==> src/rtl/demux_pkg.sv <==
// Shared constants and the helper for the packed-bus offset used by the 1:4 router.
package demux_pkg;
  localparam int NUM_OUT = 4;
  localparam int SEL_W   = 2;

  function automatic int unsigned ch_off(input int unsigned k, input int unsigned w);
    return k * w;
  endfunction
endpackage

==> src/rtl/demux_slot.sv <==
// One output channel: a single-entry holding register and a wrapping delivery counter.
module demux_slot #(
  parameter int W     = 8,
  parameter int CNT_W = 8
) (
  input  logic             clk,
  input  logic             rst_n,
  input  logic             load_i,
  input  logic             deliver_i,
  input  logic             flush_i,
  input  logic [W-1:0]     data_i,
  output logic             valid_o,
  output logic [W-1:0]     data_o,
  output logic [CNT_W-1:0] cnt_o
);
  logic             full_q, full_d;
  logic [W-1:0]     data_q, data_d;
  logic [CNT_W-1:0] cnt_q, cnt_d;

  // Load wins over delivery so a pass-through refill keeps the slot full.
  always_comb begin
    full_d = full_q;
    data_d = data_q;
    cnt_d  = cnt_q;
    if (flush_i) begin
      full_d = 1'b0;
    end else if (load_i) begin
      full_d = 1'b1;
      data_d = data_i;
    end else if (deliver_i) begin
      full_d = 1'b0;
    end
    if (deliver_i) cnt_d = cnt_q + 1'b1;
  end

  always_ff @(posedge clk or negedge rst_n) begin
    if (!rst_n) begin
      full_q <= 1'b0;
      data_q <= '0;
      cnt_q  <= '0;
    end else begin
      full_q <= full_d;
      data_q <= data_d;
      cnt_q  <= cnt_d;
    end
  end

  assign valid_o = full_q;
  assign data_o  = data_q;
  assign cnt_o   = cnt_q;
endmodule

==> src/rtl/demux_router.sv <==
// 1:4 valid/ready router: select decode, in_ready mux and bus packing around four slots.
module demux_router
  import demux_pkg::*;
#(
  parameter int W     = 8,
  parameter int CNT_W = 8
) (
  input  logic                     clk,
  input  logic                     rst_n,
  input  logic                     in_valid,
  output logic                     in_ready,
  input  logic [SEL_W-1:0]         in_sel,
  input  logic [W-1:0]             in_data,
  input  logic                     flush,
  output logic [NUM_OUT-1:0]       out_valid,
  input  logic [NUM_OUT-1:0]       out_ready,
  output logic [NUM_OUT*W-1:0]     out_data,
  output logic [NUM_OUT*CNT_W-1:0] cnt
);
  logic               accept;
  logic [NUM_OUT-1:0] load, deliver;

  assign in_ready = !flush && (!out_valid[in_sel] || out_ready[in_sel]);
  assign accept   = in_valid && in_ready;
  assign deliver  = out_valid & out_ready;

  for (genvar k = 0; k < NUM_OUT; k++) begin : g_ch
    assign load[k] = accept && (in_sel == SEL_W'(k));

    demux_slot #(.W(W), .CNT_W(CNT_W)) u_slot (
      .clk       (clk),
      .rst_n     (rst_n),
      .load_i    (load[k]),
      .deliver_i (deliver[k]),
      .flush_i   (flush),
      .data_i    (in_data),
      .valid_o   (out_valid[k]),
      .data_o    (out_data[ch_off(k, W) +: W]),
      .cnt_o     (cnt[ch_off(k, CNT_W) +: CNT_W])
    );
  end
endmodule

==> config.mk <==
export PLATFORM = asap7
export DESIGN_NAME = demux_router
export DESIGN_NICKNAME = d
export VERILOG_FILES = /design/src/rtl/demux_pkg.sv /design/src/rtl/demux_slot.sv /design/src/rtl/demux_router.sv
export SDC_FILE = /design/constraint.sdc
export NUM_CORES = 1
export LEC_CHECK = 0
export ABC_CLOCK_PERIOD_IN_PS = 300
export BUFFER_PORTS_ARGS = -buffer_cell BUFx2_ASAP7_75t_R
export CAP_MARGIN = 20
export CORE_ASPECT_RATIO = 1.25
export CORE_MARGIN = 1
export CORE_UTILIZATION = 56
export CORNER = TC
export CTS_BUF_LIST = BUFx8_ASAP7_75t_R
export CTS_CLUSTER_SIZE = 40
export DETAILED_ROUTE_END_ITERATION = 16
export MAX_ROUTING_LAYER = M5
export PLACE_DENSITY_LB_ADDON = 0.25
export SKIP_CTS_REPAIR_TIMING = 1
export SYNTH_ARGS = -nofsm -noshare
export SYNTH_HDL_FRONTEND = slang
export SYNTH_SLANG_ARGS = --single-unit
==> constraint.sdc <==
# times in ps, capacitances in fF
create_clock -name clk -period 300 [get_ports clk]
set_clock_uncertainty 5 [all_clocks]
set_input_delay 60 -clock clk [delete_from_list [all_inputs] [get_ports clk]]
set_output_delay 60 -clock clk [all_outputs]
set_load 3 [all_outputs]
* Word-level counts from Yosys, hierarchy flattened *
Index checks and enable logic that the tools add are counted.

word-level totals
  output and inout port bits = 69
  bits in registers = 68
  word-level logic and storage cells = 56
  input port bits = 18

cells by class
  eq/ne operators = 3
  add/subtract/negate cells = 4
  bitwise operators = 2
  reduce and logical (&&, ||, !) cells = 18
  $lt $le $gt $ge = 1
  multiplexer cells = 16

operators by type and width
  kind                 number
  $add 8x1->8 const B  4
  $mux 1               14
  $reduce_bool 3->1    4
  $reduce_and 2->1     4
  $logic_and 1x1->1    6
  $and 4x4->4          1
  $bmux 1 s2           2
  $eq 2x2->1 const B   2
  $lt 2x3->1 const B   1
  $eq 2x1->1 const B   1
  $logic_not 1->1      2
  $logic_not 2->1      1
  $logic_or 1x1->1     1
  $not 1->1            1

* Depth between registers and ports, before layout *
Gate-level depths: netlist (run 1).

  depth after elaboration = 9
  mapped depth = 6
  mapped depth without buffers = 4

* Hierarchy *
From an unflattened synthesis (run 1), not the netlist that was laid out.

second synthesis, totals
  cells, all modules = 314
  area, all modules = 46.014 µm²

modules (own cells, without submodules)
  module        seq. area each (µm²)  area an instance (µm²)  cells each  instances
  demux_slot    6.444                 10.920                  72          4
  demux_router  0.000                 2.333                   26          1

* Worst setup path before layout (run 1) *
OpenSTA, ideal clock, no wires.

  path kind = register to output
  start = register g_ch[0].u_slot.full_q
  end = output port in_ready
  path buffers = 1
  arrival time = 198.9 ps
  stages on the path, launching flop included = 5
  setup slack = 36.1 ps
  cell sequence = DFFASRHQNx1 > OR3x1 > OA211x2 > BUFx2 > OA21x2

between the ends
  longest elaborated chain between the ends = 5

RTL lines
  item                          RTL line            RTL
  start, declared               demux_slot.sv:16    logic full_q, full_d;
  start signal, assigned        demux_slot.sv:42    full_q <= full_d;
  $bmux 1 s2                    demux_router.sv:23  assign in_ready = !flush && (!out_valid[in_sel] || out_ready[in_sel]);
  $mux 1 (not written as such)  demux_router.sv:23
  $logic_not 1->1               demux_router.sv:23
  $logic_or 1x1->1              demux_router.sv:23
  $logic_and 1x1->1             demux_router.sv:23
  end, declared                 demux_router.sv:11  output logic in_ready,

No other way between the ends. The select of a mux whose other input is x is not followed.

* Final worst setup path (run 1) *
  start = register g_ch[1].u_slot.full_q
  end = output port in_ready

between the ends
  longest elaborated chain between the ends = 5

RTL lines
  item                          RTL line
  start, declared               demux_slot.sv:16
  start signal, assigned        demux_slot.sv:42
  $bmux 1 s2                    demux_router.sv:23
  $mux 1 (not written as such)  demux_router.sv:23
  $logic_not 1->1               demux_router.sv:23
  $logic_or 1x1->1              demux_router.sv:23
  $logic_and 1x1->1             demux_router.sv:23

No other way between the ends. The select of a mux whose other input is x is not followed.

==> results of run 1 <==
path summary, 6_finish.rpt:
path / from / to / slack, ps / depth (start not counted)
worst max-delay path: g_ch[1].u_slot.valid_o$_DFFE_PN0P_ / in_ready / -1 / 4
worst min-delay path: flush / g_ch[3].u_slot.valid_o$_DFFE_PN0P_ / 15 / 2
worst max register to register: g_ch[2].u_slot.valid_o$_DFFE_PN0P_ / g_ch[0].u_slot.data_o[6]$_DFFE_PN0P_ / 38 / 5
worst min register to register: g_ch[3].u_slot.cnt_o[7]$_DFFE_PN0P_ / g_ch[3].u_slot.cnt_o[7]$_DFFE_PN0P_ / 62 / 2
max in group asynchronous: rst_n / g_ch[2].u_slot.data_o[4]$_DFFE_PN0P_ / 224 / 2
min in group asynchronous: rst_n / g_ch[2].u_slot.cnt_o[6]$_DFFE_PN0P_ / 23 / 2
critical path: cells and delay by family (launching register included):
family                 cells  cell delay, ps
flip-flops                 1              67
AO/OA/AOI/OAI              2              65
AND/OR/NAND/NOR            1              33
buffers and inverters      1              19
power by group through the flow:
stage               combinational [mW]  clock (mW)  sequential [mW]
floorplan                        0.198           0            0.352
global placement                 0.287           0            0.357
detailed placement               0.290           0            0.358
CTS                              0.291       0.206            0.353
global route                     0.304       0.213            0.357
finish                           0.290       0.205            0.353
synthesized netlist by cell type, types with 2 or more instances:
cell and count:
AND2x2 8, AND3x1 34, AO21x1 36, AO32x1 3
BUFx2 8, BUFx3 4, DFFASRHQNx1 68, INVx1 73
INVx2 2, NAND2x2 3, OA211x2 2, OAI21x1 5
OR2x2 6, OR3x1 12, OR4x1 3, OR5x1 7
XNOR2x1 7, XNOR2x2 17
sequential cells by signal, indices dropped and copies added (netlist names):
register and flops:
g_ch.u_slot.cnt_o 32, g_ch.u_slot.data_o 32, g_ch.u_slot.valid_o 4
area by class of cell:
type / count / area share
multi-input combinational: 146 / 0.262
clock buffer: 9 / 0.0269
timing repair buffer: 94 / 0.121
tap: 72 / 0.0358
inverter: 75 / 0.0565
clock inverter: 6 / 0.00672
tie: 68 / 0.0508
sequential: 68 / 0.440
routing by layer:
metal / GRT usage / part of all wire / vias up
M1: - / - / 1192
M2: 0.186 / 0.33 / 1711
M3: 0.183 / 0.51 / 227
M4: 0.0296 / 0.11 / 56
M5: 0.0394 / 0.055 / 0
M6: - / 0 / 0
M7: - / 0 / -
logic make-up (layout without fill, tap and decap cells):
logic type      after synthesis  in the layout
other cells                   1             68
flops                        68             68
buf+inv                      87            184
xor+xnor                     24             24
compound gates               47             47
simple gates                 75             75
metrics by stage:
stage | worst slack (ps) | cells
6_report | -1.28 | 538
5_1_grt | -5.57 | 538
4_1_cts | -9.81 | 535
3_5_place_dp | 23.6 | 520
3_3_place_gp | 28.9 | 520
2_1_floorplan | 36.1 | 369
==> summary.txt, run 1 <==
Routing
  – ANT nets after route: 0
  – M3 wire len: approximately 440 um
  – DRC viols: 0
  – DR vias: about 3200
  – DRT iter0 DRCs: 47
  – Drt first pass iters: 4
  – Routed wire length: around 860 um
  – M2 WL: between 200 and 300 um
  – Via-to-Cell Ratio: a little under 6
  – M4 WL: ~92 um
  – DR WL/cell: roughly 1.6 um

Clocking
  – Root buf cell: BUFx8
  – CTS Buf Count: 9
  – CTS tree: done
  – Clk sinks: 68
  – Clock tree buffer depth: 2
  – Clock Latency Late Sink: ~51 ps
  – CTS H-Tree Depth: 3
  – Clock-pin slew on the worst setup and hold paths: ~16 ps

Synth
  – Post-synthesis adder-cell area fraction: 0
  – Area share of the largest cell type after synthesis: 0.568
  – Post-synth ARST share: 1.00
  – Largest family of logic cells by synthesized area: simple AND/OR/NAND/NOR gates
  – Post-synthesis compound-gate area fraction: 0.0973
  – Seq/Total Area, Yosys: 0.568
  – Mean post-synth cell area: 0.150 sq um
  – Synth Warn #: 1
  – Netlist cell types: 22
  – Top post-synthesis cells by area: DFFASRHQNx1, INVx1, AO21x1, AND3x1, XNOR2x2
  – Most common flop cell mapped by yosys: DFFASRHQNx1
  – Cell taking the most area after synthesis: DFFASRHQNx1
  – Seq cells post-synth: 68
  – Cells after Synth: between 300 and 400
  – Mapped cell area: 45.4 sq um
  – Simple-gate share of the synthesized area: 0.154
  – Post-synthesis xor/xnor area fraction: 0.0870

Pwr
  – Pwr/cell area: 14500 nW/um^2
  – Sw frac: 0.352
  – Sw power: between 0.2 and 0.3 mW
  – P_int: between 0.5 and 0.6 mW
  – Clock Power Share: 0.241
  – Combinational group share of total power: 0.342
  – Tot Pwr: 0.847 mW
  – Reg power frac: 0.416
  – IR drop worst, VDD: 4.04 mV
  – Lkg Pwr: ~37 nW

Cells and area
  – Most common cell after layout, fill and taps aside: BUFx2
  – Multi-input logic area: about 15 sq um
  – Fillcell total: 440
  – Layout cell share with drive strength beyond 1: 0.315
  – Most frequent cells in the layout: BUFx2, INVx1, DFFASRHQNx1, TIEHIx1, AO21x1
  – Final Cell Area: a little under 60 sq um
  – Area taken by flip-flops and latches: roughly 26 sq um
  – Final Util: 0.754
  – Area delta synth->final: 29.0%
  – N_diodes: 0
  – Final net count: 480

STA
  – RSZ-0062 raised after global routing: true
  – Final hold violation count: 0
  – Final worst setup slack: -1.28 ps
  – Slew Limit Headroom: 0.619
  – Fmax: between 3000 and 4000 MHz
  – Period utilization: 1.00
  – Hold_ws: ~15 ps
  – Setup Viol. Count Final: 1
  – Max Slew Vio Count: 0
  – Worst Tran Pin Value: ~120 ps
  – Setup TNS: -1.28 ps
  – Final worst path period need: about 300 ps

Placed design
  – Placed cell areas: 56.3 sq um
  – Post-detail-place hpwl: between 600 and 700 um
  – GPL Wtd Cong: just under 0.6
  – PortBufs: 86

Setup path
  – CP Max Fanout: 3
  – Max stage delay on crit path: roughly 67 ps
  – Slowest-stage cell, CP: DFFASRHQNx1
  – CP cell instances: OR3x1, OA211x2, OA21x2, BUFx6f
  – Arr. time, crit path: ~240 ps
  – Critical Path Sink Type: primary output
  – CP Class: reg2out
  – Nature of the critical path startpoint: register
  – Worst Path Required: around 240 ps

Global routing
  – First-pass GRT wire length: roughly 1.4 mm
  – Vias in the first global route: 3063
  – Maximum number of pins on one net before global-route repair: 69
  – Aggregate global-route resource usage: 0.117
  – Congestion Overflow GR: 0

Die
  – Die width: between 10 and 15 um
  – Die Ht: around 12 um
  – Die Area: between 100 and 150 sq um
  – Core Area: 77.7 sq um
  – Initial Util: 0.585
  – Cell Rows: 36
  – I/O pin cnt: 87

Run status
  – Failing checks: negative setup slack
  – Status: finished with violations

Hold path
  – Hold Crit Class: in2reg

Job
  – Total of max-cap violations: 0
Note: power is estimated with default switching activity, not from simulation.
==> inputs of run 2 (changes only) <==
ABC_CLOCK_PERIOD_IN_PS = 260   (was 300)
CORE_UTILIZATION = 50   (was 56)
clock period = 260 ps   (was 300 ps; I/O delays follow)
==> run 2 against run 1 <==
The flow still finishes with violations (negative setup slack); critical path depth unchanged; routed wire length up 1.5%; cell count grew 2.0%; power rose by 17%; global-route usage down 0.84 points; first-iteration DRC count is 43% lower; core utilization shrank 8.8 points; count of clock-buffer cells in the layout is 1 higher; sequential share of layout area down 0.68 points; final area grew 1.6%; critical endpoint unchanged; highest routed layer unchanged.
==> summary.txt, run 2 (synthesized netlist as in run 1, its figures left out) <==
Cells and area
  – Area delta synth->final: 31.0%
  – Fin cells: roughly 550
  – Most frequent cells in the layout: BUFx2, INVx1, DFFASRHQNx1, TIEHIx1, AO21x1
  – N_diodes: 0
  – Final net count: between 400 and 500
  – Layout cell share with drive strength beyond 1: 0.323
  – Most common cell after layout, fill and taps aside: BUFx2
  – Fillcell total: around 520

STA
  – Setup TNS: -29.7 ps
  – Fmax: roughly 3500 MHz
  – Slew Limit Headroom: 0.658
  – Max Slew Vio Count: 0
  – Final hold violation count: 0
  – Final worst path period need: 290 ps
  – Period utilization: 1.11
  – Final worst setup slack: -29.7 ps
  – Setup Viol. Count Final: 1
  – Worst Tran Pin Value: between 100 and 150 ps
  – RSZ-0062 raised after global routing: true
  – Hold_ws: approximately 5.1 ps

Setup path
  – Arr. time, crit path: 233 ps
  – R2R Setup Slk: around 11 ps
  – Worst-case reg-to-reg path depth: 6
  – Critical Path Sink Type: primary output
  – Worst Path Required: ~200 ps
  – Nature of the critical path startpoint: register
  – Origin of the critical flop-to-flop path: g_ch[2].u_slot.valid_o$_DFFE_PN0P_
  – CP Class: reg2out
  – Worst R2R End: g_ch[2].u_slot.data_o[3]$_DFFE_PN0P_
  – CP Max Fanout: 2

Global routing
  – Vias in the first global route: slightly above 3000
  – Maximum number of pins on one net before global-route repair: 69
  – Aggregate global-route resource usage: 0.108
  – First-pass GRT wire length: about 1.4 mm
  – Congestion Overflow GR: 0

Routing
  – ANT nets after route: 0
  – DR vias: around 3100
  – Drt first pass iters: 4
  – DR WL/cell: about 1.6 um
  – Routed wire length: ~870 um
  – Via-to-Cell Ratio: 5.72
  – DRC viols: 0
  – DRT iter0 DRCs: 27

Clocking
  – Clock Latency Late Sink: 52 ps
  – Clock-pin slew on the worst setup and hold paths: between 10 and 15 ps
  – CTS Buf Count: 9
  – Clk sinks: roughly 70
  – Clock tree buffer depth: 2
  – CTS H-Tree Depth: 3
  – Root buf cell: BUFx8
  – CTS tree: done

Hold path
  – Hold wc startpoint: flush
  – Hold Crit Depth: 2
  – Hold Crit Class: in2reg
  – Worst hold endpoint: g_ch[3].u_slot.valid_o$_DFFE_PN0P_

Die
  – Die Ht: around 13 um
  – Die Area: 133 sq um
  – Cell Rows: 39
  – Die width: 10.5 um
  – I/O pin cnt: 87
  – Core Area: between 80 and 90 sq um
  – Initial Util: 0.509

Pwr
  – Clock Power Share: 0.250
  – Sw frac: 0.346
  – IR drop worst, VDD: slightly above 6 mV
  – Pwr/cell area: around 17000 nW/um^2
  – Reg power frac: 0.411
  – Sw power: 0.344 mW
  – P_int: 0.648 mW
  – Lkg Pwr: 38.5 nW
  – Combinational group share of total power: 0.340

Placed design
  – Post-Place Cells: 532
  – GPL Wtd Cong: 0.597
  – PortBufs: 86
  – Post-detail-place hpwl: between 600 and 700 um

Run status
  – Status: finished with violations
  – Failing checks: negative setup slack

Job
  – Total of max-cap violations: 0
## run 2: critical path, cell delays in order (launching register included)
cell and delay [ps]:
DFFASRHQNx1 63, OR3x1 32, OA211x2 40, OA21x2 27
BUFx6f 18
## run 2: worst max path at each step
stage	from	to
final	g_ch[1].u_slot.valid_o$_DFFE_PN0P_	in_ready
after CTS	g_ch[2].u_slot.valid_o$_DFFE_PN0P_	in_ready
after floorplan	g_ch[0].u_slot.valid_o$_DFFE_PN0P_	in_ready
after detailed placement	in_sel[1]	g_ch[2].u_slot.data_o[4]$_DFFE_PN0P_
after global placement	in_sel[1]	g_ch[2].u_slot.data_o[2]$_DFFE_PN0P_
after global routing	g_ch[1].u_slot.valid_o$_DFFE_PN0P_	in_ready
## run 2: power by group through the flow
stage | Combinational, mW | Sequential, mW | Clock, mW
after floorplan | 0.228 | 0.406 | 0
after global routing | 0.353 | 0.412 | 0.260
after detailed placement | 0.338 | 0.413 | 0
after CTS | 0.339 | 0.407 | 0.250
final | 0.337 | 0.407 | 0.248
after global placement | 0.334 | 0.411 | 0
## run 2: area by class of cell
type	instances	area, sq um	share of cell area
Tap cell	78	2.27	0.0382
Multi-Input combinational cell	146	15.4	0.258
Timing Repair Buffer	99	7.71	0.130
Inverter	75	3.31	0.0556
Clock inverter	5	0.350	0.00588
Clock buffer	10	1.75	0.0294
Tie cell	68	2.97	0.0500
Sequential cell	68	25.8	0.433
## run 2: per-stage QoR
stage	worst slack (ps)	util	power [mW]	cell area (sq um)
4_1_cts	-35.3	0.663	0.996	59.2
3_3_place_gp	7.28	0.640	0.745	57.1
6_report	-29.7	0.667	0.992	59.5
5_1_grt	-36.1	0.667	1.02	59.5
2_1_floorplan	4.07	-	0.634	48.3
3_5_place_dp	1.65	0.640	0.750	57.1
## run 2: layer usage
layer  wire, um  track usage
M4           82       0.0280
M7            0            -
M3          439        0.168
M2          311        0.174
M6            0            -
M5           35       0.0371
